<file path="config.mk">
export PLATFORM = ihp-sg13g2
export DESIGN_NAME = tuple_splitter
export DESIGN_NICKNAME = d
export VERILOG_FILES = /design/src/rtl/phj_pkg.sv /design/src/rtl/tuple_fifo.sv /design/src/rtl/tuple_splitter.sv
export SDC_FILE = /design/constraint.sdc
export NUM_CORES = 1
export LEC_CHECK = 0
export BUFFER_PORTS_ARGS = -buffer_cell sg13g2_buf_4
export CAP_MARGIN = 20
export CORE_MARGIN = 30
export CORE_UTILIZATION = 35
export CTS_CLUSTER_DIAMETER = 30
export CTS_CLUSTER_SIZE = 4
export DETAILED_ROUTE_END_ITERATION = 10
export PLACE_DENSITY = 0.51
export SLEW_MARGIN = 20
export SYNTH_ARGS = -nofsm -noshare
export SYNTH_HDL_FRONTEND = slang
export SYNTH_SLANG_ARGS = --single-unit
</file>
<file path="constraint.sdc">
create_clock -name clk -period 1.59 [get_ports clk]
set_input_delay 0 -clock clk [delete_from_list [all_inputs] [get_ports clk]]
set_output_delay 0 -clock clk [all_outputs]
set_load 0.05 [all_outputs]
</file>
<file path="src/rtl/phj_pkg.sv">
// rtl/phj_pkg.sv - shared tuple and drain-state types for the partitioning stage
package phj_pkg;

    localparam int TUPLE_DATA_W = 64;

    typedef struct packed {
        logic [TUPLE_DATA_W-1:0] data;
        logic [31:0]             tag;
        logic [63:0]             serialnum;
        logic                    was_joined;
    } tuple_t;

    typedef enum logic {
        RUN   = 1'b0,
        DRAIN = 1'b1
    } drain_state_t;

endpackage

</file>
<file path="src/rtl/tuple_fifo.sv">
// rtl/tuple_fifo.sv - synchronous FWFT queue; head is read as zero while empty
module tuple_fifo #(
    parameter int WIDTH = 161,
    parameter int DEPTH = 4
) (
    input  logic                       clk,
    input  logic                       resetn,
    input  logic                       push,
    input  logic                       pop,
    input  logic [WIDTH-1:0]           din,
    output logic [WIDTH-1:0]           dout,
    output logic [$clog2(DEPTH):0]     cnt,
    output logic                       full,
    output logic                       empty
);
    localparam int AW = $clog2(DEPTH);
    localparam int CW = AW + 1;

    logic [WIDTH-1:0] r_mem [DEPTH];
    logic [AW-1:0]    r_wr_ptr;
    logic [AW-1:0]    r_rd_ptr;
    logic [CW-1:0]    r_cnt;

    always_ff @(posedge clk) begin
        if (push) begin
            r_mem[r_wr_ptr] <= din;
        end
    end

    // Pointers wrap naturally because DEPTH is a power of two.
    always_ff @(posedge clk) begin
        if (!resetn) begin
            r_wr_ptr <= '0;
            r_rd_ptr <= '0;
            r_cnt    <= '0;
        end else begin
            if (push) begin
                r_wr_ptr <= r_wr_ptr + 1'b1;
            end
            if (pop) begin
                r_rd_ptr <= r_rd_ptr + 1'b1;
            end
            case ({push, pop})
                2'b10:   r_cnt <= r_cnt + 1'b1;
                2'b01:   r_cnt <= r_cnt - 1'b1;
                default: r_cnt <= r_cnt;
            endcase
        end
    end

    assign cnt   = r_cnt;
    assign full  = (r_cnt == CW'(DEPTH));
    assign empty = (r_cnt == '0);
    assign dout  = empty ? '0 : r_mem[r_rd_ptr];

endmodule

</file>
<file path="src/rtl/tuple_splitter.sv">
// rtl/tuple_splitter.sv - routes tuples to one of two queued outputs by a tag bit
module tuple_splitter
    import phj_pkg::*;
#(
    parameter int INPUT_SIZE   = 64,
    parameter int DECISION_BIT = 0,
    parameter int DEPTH        = 4
) (
    input  logic                        clk,
    input  logic                        resetn,
    input  logic                        in_valid,
    output logic                        in_ready,
    input  logic [INPUT_SIZE-1:0]       in_data,
    input  logic [31:0]                 in_tag,
    input  logic [63:0]                 in_serialnum,
    input  logic                        in_was_joined,
    input  logic                        in_last_processed,
    input  logic [1:0]                  out_ready,
    output logic [1:0]                  out_valid,
    output logic [1:0][INPUT_SIZE-1:0]  out_data,
    output logic [1:0][31:0]            out_tag,
    output logic [1:0][63:0]            out_serialnum,
    output logic [1:0]                  out_was_joined,
    output logic [1:0]                  out_last_processed
);
    localparam int W  = INPUT_SIZE + 32 + 64 + 1;
    localparam int CW = $clog2(DEPTH) + 1;

    logic                 w_sel;
    logic                 w_in_ready;
    logic [1:0]           w_push;
    logic [1:0]           w_pop;
    logic [1:0]           w_full;
    logic [1:0]           w_empty;
    logic [1:0]           w_out_valid;
    logic [1:0]           w_pend;
    logic [1:0]           w_eos;
    logic [W-1:0]         w_din;
    logic [W-1:0]         w_dout [2];
    logic [CW-1:0]        w_cnt  [2];
    drain_state_t         r_state     [2];
    drain_state_t         w_state_nxt [2];

    assign w_sel      = in_tag[DECISION_BIT];
    assign w_din      = {in_data, in_tag, in_serialnum, in_was_joined};
    // Outputs are gated by resetn so the interface reads idle during the reset cycle itself.
    assign w_in_ready = resetn & ~(|w_pend) & ~w_full[w_sel];
    assign in_ready   = w_in_ready;

    for (genvar k = 0; k < 2; k++) begin : g_q
        assign w_push[k]      = in_valid & w_in_ready & (w_sel == 1'(k));
        assign w_out_valid[k] = resetn & ~w_empty[k];
        assign w_pop[k]       = w_out_valid[k] & out_ready[k];

        tuple_fifo #(
            .WIDTH (W),
            .DEPTH (DEPTH)
        ) u_fifo (
            .clk    (clk),
            .resetn (resetn),
            .push   (w_push[k]),
            .pop    (w_pop[k]),
            .din    (w_din),
            .dout   (w_dout[k]),
            .cnt    (w_cnt[k]),
            .full   (w_full[k]),
            .empty  (w_empty[k])
        );

        assign out_valid[k]          = w_out_valid[k];
        assign out_data[k]           = resetn ? w_dout[k][W-1 -: INPUT_SIZE] : '0;
        assign out_tag[k]            = resetn ? w_dout[k][96:65]             : '0;
        assign out_serialnum[k]      = resetn ? w_dout[k][64:1]              : '0;
        assign out_was_joined[k]     = resetn & w_dout[k][0];
        assign out_last_processed[k] = w_eos[k];
    end

    always_ff @(posedge clk) begin
        for (int k = 0; k < 2; k++) begin
            if (!resetn) begin
                r_state[k] <= RUN;
            end else begin
                r_state[k] <= w_state_nxt[k];
            end
        end
    end

    // Both outputs enter DRAIN together; each leaves once its own queue is empty.
    always_comb begin
        for (int k = 0; k < 2; k++) begin
            w_state_nxt[k] = r_state[k];
            case (r_state[k])
                RUN:     if (in_last_processed && !(|w_pend)) w_state_nxt[k] = DRAIN;
                DRAIN:   if (w_empty[k] && !w_push[k])        w_state_nxt[k] = RUN;
                default: w_state_nxt[k] = RUN;
            endcase
        end
    end

    always_comb begin
        for (int k = 0; k < 2; k++) begin
            w_pend[k] = 1'b0;
            w_eos[k]  = 1'b0;
            w_pend[k] = (r_state[k] == DRAIN);
            w_eos[k]  = resetn & (r_state[k] == DRAIN) & w_empty[k] & ~w_push[k];
        end
    end

endmodule
</file>
==> summary.txt, run 1 <==
Setup path
  • Worst-path fanout max: 7
  • Worst Setup Start Kind: flop
  • Critical path class: flop to output pin
  • CP arrival: 1.59 ns
  • Crit end category: output pin
  • CP required: 1.59 ns

Global route
  • Vias in the first global route: 42200
  • First-pass GRT wire length: 354 mm
  • GR Util Metal4: 0.0179%
  • Largest net degree at the start of global routing: 17
  • Metal3 Usage GRT: 14.3%
  • GR peak layer: Metal2
  • Grt Metal2 use: 18.2%
  • Antenna violations before repair: 2
  • Tot GR Track Use: 8.05%
  • Global route total overflow: 0

Final layout
  • Final Util: 54.7%
  • ANT cells: 0
  • Layout fillers: 15200
  • Commonest cells after routing, fill and taps aside: tiehi (1308), dfrbpq_1 (1297), mux2_1 (1284)
  • Layout overhead on the synthesized area: 55.3%
  • Most common cell after layout, fill and taps aside: tiehi
  • Non-filler cells, final: 6938
  • Fin area: 172000 sq um
  • Final #Nets: 6800
  • Layout cell share with drive strength beyond 1: 26.5%

Routing
  • 1st-pass router iterations: 4
  • Via count: 36600
  • Post-DR wirelength/cell: 35.5 um
  • Post-Route WL: 247 mm
  • DRC errors left: 0
  • DR vias/cell: 5.28
  • DR iter-0 viols: 1052
  • Post-route ant nets: 0

CTS
  • Longest Clk Path Bufs: 4
  • Cts bufs inserted: 594
  • CTS Sinks: 1308
  • Reg clk slew, reported paths: 0.02 ns
  • Root buffer cell: buf_16
  • CTS H-tree depth: 7
  • Later-pin clock latency in the skew report: 0.48 ns
  • CTS tree: built

Power
  • Pwr Density: 830 nW/um^2
  • Pwr Total: 143 mW
  • Peak supply drop: 0.0411 V
  • LEAKAGE: 11000 nW

Synthesis
  • Cells after Synth: 3794
  • Post-synth top area share: 57.8%
  • Flops & latches, synth: 1308
  • Cell accounting for the most synthesized area: dfrbpq_1
  • Synth Warn #: 1
  • Synthesized area: 111000 sq um
  • Main synth FF type: dfrbpq_1
  • Avg Synthesized Cell Area: 29.2 sq um
  • Distinct cells, synth: 34
  • Sequential cell area fraction in the yosys report: 57.8%
  • Dominant cells by area after synthesis: dfrbpq_1 (58%), mux2_1 (21%), mux4_1 (11%), buf_16 (2.8%), and2_1 (2.7%)

Worst hold path
  • HP Class: input port to flop

Timing
  • Minimum clock period: 1.59 ns
  • Final period utilization: 99.8%
  • Worst-margin pin slew: 0.309 ns
  • Finish-stage setup viols: 0
  • Slew margin rel.: 87.7%
  • Setup TNS: 0 ns
  • Final hold vios: 0
  • Layout Skew: 0.0128 ns
  • Max Slew Vio Count: 0
  • Max-fanout violation count: 1
  • Highest clock rate: 630 MHz
  • WHS: 0.155 ns
  • RSZ-0062 raised after global routing: true
  • Crit path setup slack, layout: 0.00320 ns

Floorplanning
  • Chip height: 623 um
  • Boundary Pins: 494
  • Core Box Area: 315000 sq um
  • Chip Width: 623 um
  • N_taps: 0
  • Rows: 148
  • Full die area: 388000 sq um
  • Starting Density: 35.2%

Place
  • Dpl cells: 5613
  • DP HPWL: 176 mm
  • # port buffers: 493
  • Gpl congestion: 0.543
  • Placed inst area: 127000 sq um
  • Placement Setup Slack: -0.0455 ns

Run status
  • Failing checks: fanout limit
  • Status: complete, but fails checks

Flow run
  • Maxcap violations: 0
synthesized netlist by cell type (6+ instances only):
| library cell | count |
|---|---|
| nand4_1 | 6 |
| buf_4 | 44 |
| nor2_1 | 17 |
| dfrbpq_1 | 1308 |
| nand2_1 | 7 |
| buf_2 | 45 |
| buf_1 | 232 |
| inv_1 | 9 |
| mux4_1 | 322 |
| buf_16 | 69 |
| o21ai_1 | 8 |
| and2_1 | 331 |
| buf_8 | 59 |
| mux2_1 | 1284 |
path summary, 6_finish.rpt:
| path | startpoint | endpoint | slack (ns) | cells after the start |
|---|---|---|---|---|
| hold / removal | in_data[33] | g_q[0].u_fifo.r_mem[3][130]$_DFFE_PP_ | 0.16 | 3 |
| setup / recovery | flop | out_was_joined[0] | 0.003 | 8 |
| setup reg to reg | g_q[1].u_fifo.cnt[2]$_SDFFE_PN0P_ | g_q[1].u_fifo.r_mem[3][48]$_DFFE_PP_ | 0.06 | 9 |
| hold reg to reg | g_q[0].u_fifo.r_mem[3][65]$_DFFE_PP_ | g_q[0].u_fifo.r_mem[3][65]$_DFFE_PP_ | 0.27 | 1 |
routing by layer:
| layer | wire (um) | vias up |
|---|---|---|
| Metal1 | - | 19900 |
| Metal2 | 127000 | 16600 |
| Metal5 | 28 | - |
| Metal3 | 118000 | 108 |
| Metal4 | 1250 | 4 |
repair_timing:
action / 4_1_cts / 5_1_grt
setup buffers: 43 / 68
pin swaps: 78 / 113
hold buffers: 330 / 1
resized for setup: 543 / 357
endpoints found under the setup margin: 378 / 876
endpoints found under the hold margin: 1300 / 3
cloned: 0 / 0
critical path, cell delays in order (launching register included):
cell and delay [ns]:
dfrbpq_2 0.20, buf_2 0.10, buf_16 0.09, buf_16 0.08
buf_1 0.09, buf_8 0.09, mux4_1 0.24, and2_2 0.12
buf_8 0.10
power by group:
part | total (mW) | internal [mW] | switching, mW
Clock | 79.1 | 60.3 | 18.8
Sequential | 53.4 | 51.7 | 1.79
Combinational | 10.3 | 6.52 | 3.81
sequential cells by signal (all words and copies together), names as in the netlist, named ones only:
name,flops
g_q.u_fifo.r_rd_ptr,4
g_q.u_fifo.r_mem,1288
g_q.u_fifo.r_wr_ptr,4
g_q.u_fifo.cnt,6
r_state,2
cell families (layout without fill, tap and decap cells):
kind of cell | count (synthesis) | count (layout) | synth area share (%)
multiplexers | 1606 | 1606 | 32.1
buffers and inverters | 459 | 2296 | 6.59
XOR/XNOR | 5 | 5 | 0.0655
flip-flops | 1308 | 1308 | 57.8
AO/OA/AOI/OAI | 15 | 15 | 0.129
AND/OR/NAND/NOR | 400 | 400 | 3.34
other | 1 | 1308 | 0.00655
layout make-up:
class                   count  area [sq um]  share of cell area (%)
tie cells                1308          9490                    5.51
clock buffers             657         29800                    17.3
multi-input cells        2026         39700                    23.1
inverters                  10          56.2                  0.0327
clock inverters           244          1500                   0.868
repair buffers           1385         27500                    16.0
flip-flops and latches   1308         64100                    37.2
No activity file was read; power rests on OpenSTA's default activity.
==> run 2, diff against run 1 <==
- PLACE_DENSITY: 0.51 -> 0.5
- SLEW_MARGIN: 20 -> default
- SYNTH_HIERARCHICAL: default -> 1
==> run 2 against run 1 <==
  * The run ends with fanout limit, setup timing unresolved
  * Area after synthesis grew 4.8%
  * Critical path type unchanged
  * Global-route usage is essentially flat
  * Clock-buffer cell count is the same
  * Sequential power shrank 2%
  * Total power grew 4.9%
  * Flip-flop and latch count is the same
  * Combinational power grew 79%
  * Register-to-register slack lost 0.06 ns
  * Non-clock buffer count grew 193
  * Wire length grew 4.6%
  * Largest power group unchanged
  * Fmax shrank 2.7%
==> summary.txt, run 2 <==
Floorplanning
  • Rows: 152 (+2.7%)
  • Core Box Area: 331000 sq um (+5.2%)
  • Boundary Pins: 494 (unchanged)
  • Chip Width: 636 um (+2.2%)
  • Full die area: 405000 sq um (+4.4%)
  • Starting Density: 35.1% (-0.11 points)
  • N_taps: 0 (unchanged)
  • Chip height: 636 um (+2.2%)

Global route
  • First-pass GRT wire length: 370 mm (+4.5%)
  • Tot GR Track Use: 8.00% (-0.041 points)
  • Global route total overflow: 0 (unchanged)
  • Vias in the first global route: 44400 (+5.3%)
  • Largest net degree at the start of global routing: 17 (unchanged)
  • Antenna violations before repair: 5 (+3)

Setup path
  • Critical path class: flop to output pin
  • R2R Path End: g_q[1].u_fifo/r_mem[0][146]$_DFFE_PP_
  • R2r startpoint: g_q[1].u_fifo/cnt[1]$_SDFFE_PN0P_
  • Worst Setup Start Kind: flop
  • CP arrival: 1.63 ns (+0.04 ns)
  • Reg2Reg Depth: 12 (+3)
  • Worst reg-to-reg setup slack: 0 ns (-0.06 ns)
  • Worst-path fanout max: 6 (-1)
  • CP required: 1.59 ns (about the same)
  • Crit end category: output pin

Flow run
  • Maxcap violations: 0 (unchanged)

Routing
  • Post-DR wirelength/cell: 34.7 um (-2.3%)
  • DR iter-0 viols: 1078 (+2.5%)
  • Via count: 38800 (+5.8%)
  • Post-Route WL: 258 mm (+4.6%)
  • Post-route ant nets: 0 (unchanged)
  • DRC errors left: 0 (unchanged)
  • DR vias/cell: 5.22 (-1.2%)
  • 1st-pass router iterations: 4 (unchanged)

CTS
  • CTS H-tree depth: 7 (unchanged)
  • Reg clk slew, reported paths: 0.02 ns (about the same)
  • Longest Clk Path Bufs: 4 (unchanged)
  • Root buffer cell: buf_16
  • Later-pin clock latency in the skew report: 0.48 ns (about the same)
  • CTS tree: built
  • CTS Sinks: 1308 (unchanged)
  • Cts bufs inserted: 599 (+0.84%)

Power
  • Internal power: 123 mW (+3.9%)
  • Psw: 26.8 mW (+10%)
  • Clk pwr share: 52.8% (-2.6 points)
  • Combinational share of power: 12.3% (+5.1 points)
  • Pwr Density: 827 nW/um^2 (-0.35%)
  • Pwr Total: 150 mW (+4.9%)
  • Peak supply drop: 0.0165 V (-60%)
  • Switching power share of the total: 17.9% (+0.83 points)
  • Reg power frac: 35.0% (-2.4 points)
  • LEAKAGE: 11600 nW (+5.0%)

Synthesis
  • Flops & latches, synth: 1308 (unchanged)
  • Cell types with the highest counts after synthesis: dfrbpq_1 (1308), mux2_1 (1295), and2_1 (344)
  • Most frequent cell after synthesis: dfrbpq_1
  • Cell accounting for the most synthesized area: dfrbpq_1
  • Avg Synthesized Cell Area: 29.3 sq um (+0.29%)
  • Main synth FF type: dfrbpq_1
  • Sequential cell area fraction in the yosys report: 55.1% (-2.7 points)
  • Dominant cells by area after synthesis: dfrbpq_1 (55%), mux2_1 (20%), mux4_1 (11%), buf_16 (5.5%), and2_1 (2.7%)
  • Synth Warn #: 5 (+4)
  • Synthesized area: 116000 sq um (+4.8%)
  • Post-synth top area share: 55.1% (-2.7 points)
  • Distinct cells, synth: 30 (-12%)
  • Cells after Synth: 3966 (+4.5%)

Place
  • # port buffers: 493 (unchanged)
  • Gpl congestion: 0.522 (-3.9%)
  • Placement Setup Slack: -0.0602 ns (-0.0147 ns)
  • Placed inst area: 131000 sq um (+3.3%)
  • DP HPWL: 184 mm (+4.3%)

Final layout
  • Layout overhead on the synthesized area: 55.9%
  • Fin area: 181000 sq um (+5.3%)
  • ANT cells: 0 (unchanged)
  • Layout cell share with drive strength beyond 1: 28.7% (+2.2 points)
  • Footprint of the multi-input gates: 43500 sq um (+9.6%)
  • FF+latch area: 64100 sq um (about the same)
  • Final Util: 54.8% (+0.064 points)
  • Final #Nets: 7302 (+7.4%)
  • Most common cell after layout, fill and taps aside: tiehi
  • Commonest cells after routing, fill and taps aside: tiehi (1308), dfrbpq_1 (1303), mux2_1 (1295)
  • Largest register FFs: 1288 (unchanged)
  • Most flop-heavy register: g_q.u_fifo/r_mem
  • Layout fillers: 16200 (+6.5%)

Timing
  • Slew margin rel.: 89.2% (+1.6 points)
  • Highest clock rate: 613 MHz (-2.7%)
  • Layout Skew: 0.0129 ns (+0.000129 ns)
  • Final hold vios: 0 (unchanged)
  • Setup TNS: -0.360 ns (-0.360 ns)
  • Max-fanout violation count: 1 (unchanged)
  • RSZ-0062 raised after global routing: true
  • Minimum clock period: 1.63 ns (+0.0438 ns)
  • Crit path setup slack, layout: -0.0406 ns (-0.0438 ns)
  • Final period utilization: 103% (+2.8 points)
  • Max Slew Vio Count: 0 (unchanged)
  • Finish-stage setup viols: 27 (+27)
  • Worst-margin pin slew: 0.270 ns (-0.0390 ns)

Worst hold path
  • Hold_sp: in_data[62]
  • Hold path cells: 3 (unchanged)
  • Worst hold endpoint: g_q[0].u_fifo/r_mem[2][159]$_DFFE_PP_
  • HP Class: input port to flop

Run status
  • Status: complete, but fails checks
  • Failing checks: fanout limit, setup timing
-- run 2: cell count changes in the layout (fill, tap and decap cells not counted), sizes merged, moves of 5 or more --
cell / delta
o21ai: -6
inv: -15
nor2: -12
and2: +13
nand4: -6
nor4: -5
mux2: +11
buf: +161
nor2b: +327
dlygate4sd3: +32
xnor2: +8
-- run 2: cells by family (layout without fill, tap and decap cells) --
kind of cell	Yosys count	in the layout	synth area share, %
muxes	1617	1617	30.8
DFF	1308	1308	55.1
and+or+nand+nor	704	704	5.55
buffers and inverters	318	2474	8.36
xor gates and xnor gates	12	12	0.150
AOI/OAI and AO/OA	4	4	0.0343
other	3	1308	0.0187
-- run 2: what timing repair did --
item / in CTS / in global routing
hold buffers: 363 / 0
setup endpoints to repair: 498 / 1164
setup buffers: 65 / 114
resized for setup: 823 / 587
hold endpoints to repair: 1308 / 0
pin swaps: 43 / 26
-- run 2: metrics by stage --
step                hold WS, ns  std cells
floorplan                 0.123       5271
global placement          0.226       6012
detailed placement        0.229       6012
CTS                     0.00141       7332
global route             0.0194       7427
finish                    0.149       7427
-- run 2: critical path, stage by stage, from the launching register on --
cell      delay (ns)
dfrbpq_2        0.20
buf_8           0.09
buf_16          0.08
buf_16          0.09
buf_1           0.08
buf_8           0.08
mux4_1          0.22
nor2b_2         0.11
and2_1          0.11
buf_8           0.10
-- run 2: worst max-delay path by stage --
stage | endpoint | cells past startpoint | slack [ns] | from
final | out_data[124] | 9 | -0.04 | flop
after global routing | out_data[77] | 8 | -0.32 | flop
after CTS | out_was_joined[0] | 8 | -0.26 | flop
after detailed placement | g_q[1].u_fifo/r_mem[0][69]$_DFFE_PP_ | 10 | -0.06 | g_q[1].u_fifo/cnt[1]$_SDFFE_PN0P_
after global placement | g_q[1].u_fifo/r_mem[1][3]$_DFFE_PP_ | 10 | -0.11 | g_q[1].u_fifo/cnt[1]$_SDFFE_PN0P_
after floorplan | g_q[0].u_fifo/cnt[2]$_SDFFE_PN0P_ | 11 | 0.18 | g_q[0].u_fifo/cnt[0]$_SDFFE_PN0P_
-- run 2: area by class of cell --
| class | count | share of cell area (%) |
|---|---|---|
| clock buffer | 657 | 16.4 |
| clock inverter | 236 | 0.788 |
| inverter | 3 | 0.0110 |
| multi-input combinational | 2337 | 24.0 |
| sequential | 1308 | 35.4 |
| tie | 1308 | 5.24 |
| timing repair buffer | 1578 | 18.1 |
-- run 2: power groups by stage --
stage          registers [mW]  logic [mW]  clock network, mW
2_1_floorplan            52.0        10.2                  0
3_3_place_gp             52.7        13.4                  0
3_5_place_dp             52.7        13.4                  0
4_1_cts                  52.5        16.9               79.5
5_1_grt                  52.8        19.5               81.5
6_report                 52.4        18.4               79.1
-- run 2: metal layers --
metal   part of all wire [%]  wire [um]  global-route usage [%]
Metal5                0.0054         14                       0
Metal3                    47     121000                    14.1
Metal4                  0.71       1830                       0
Metal2                    52     135000                    18.2
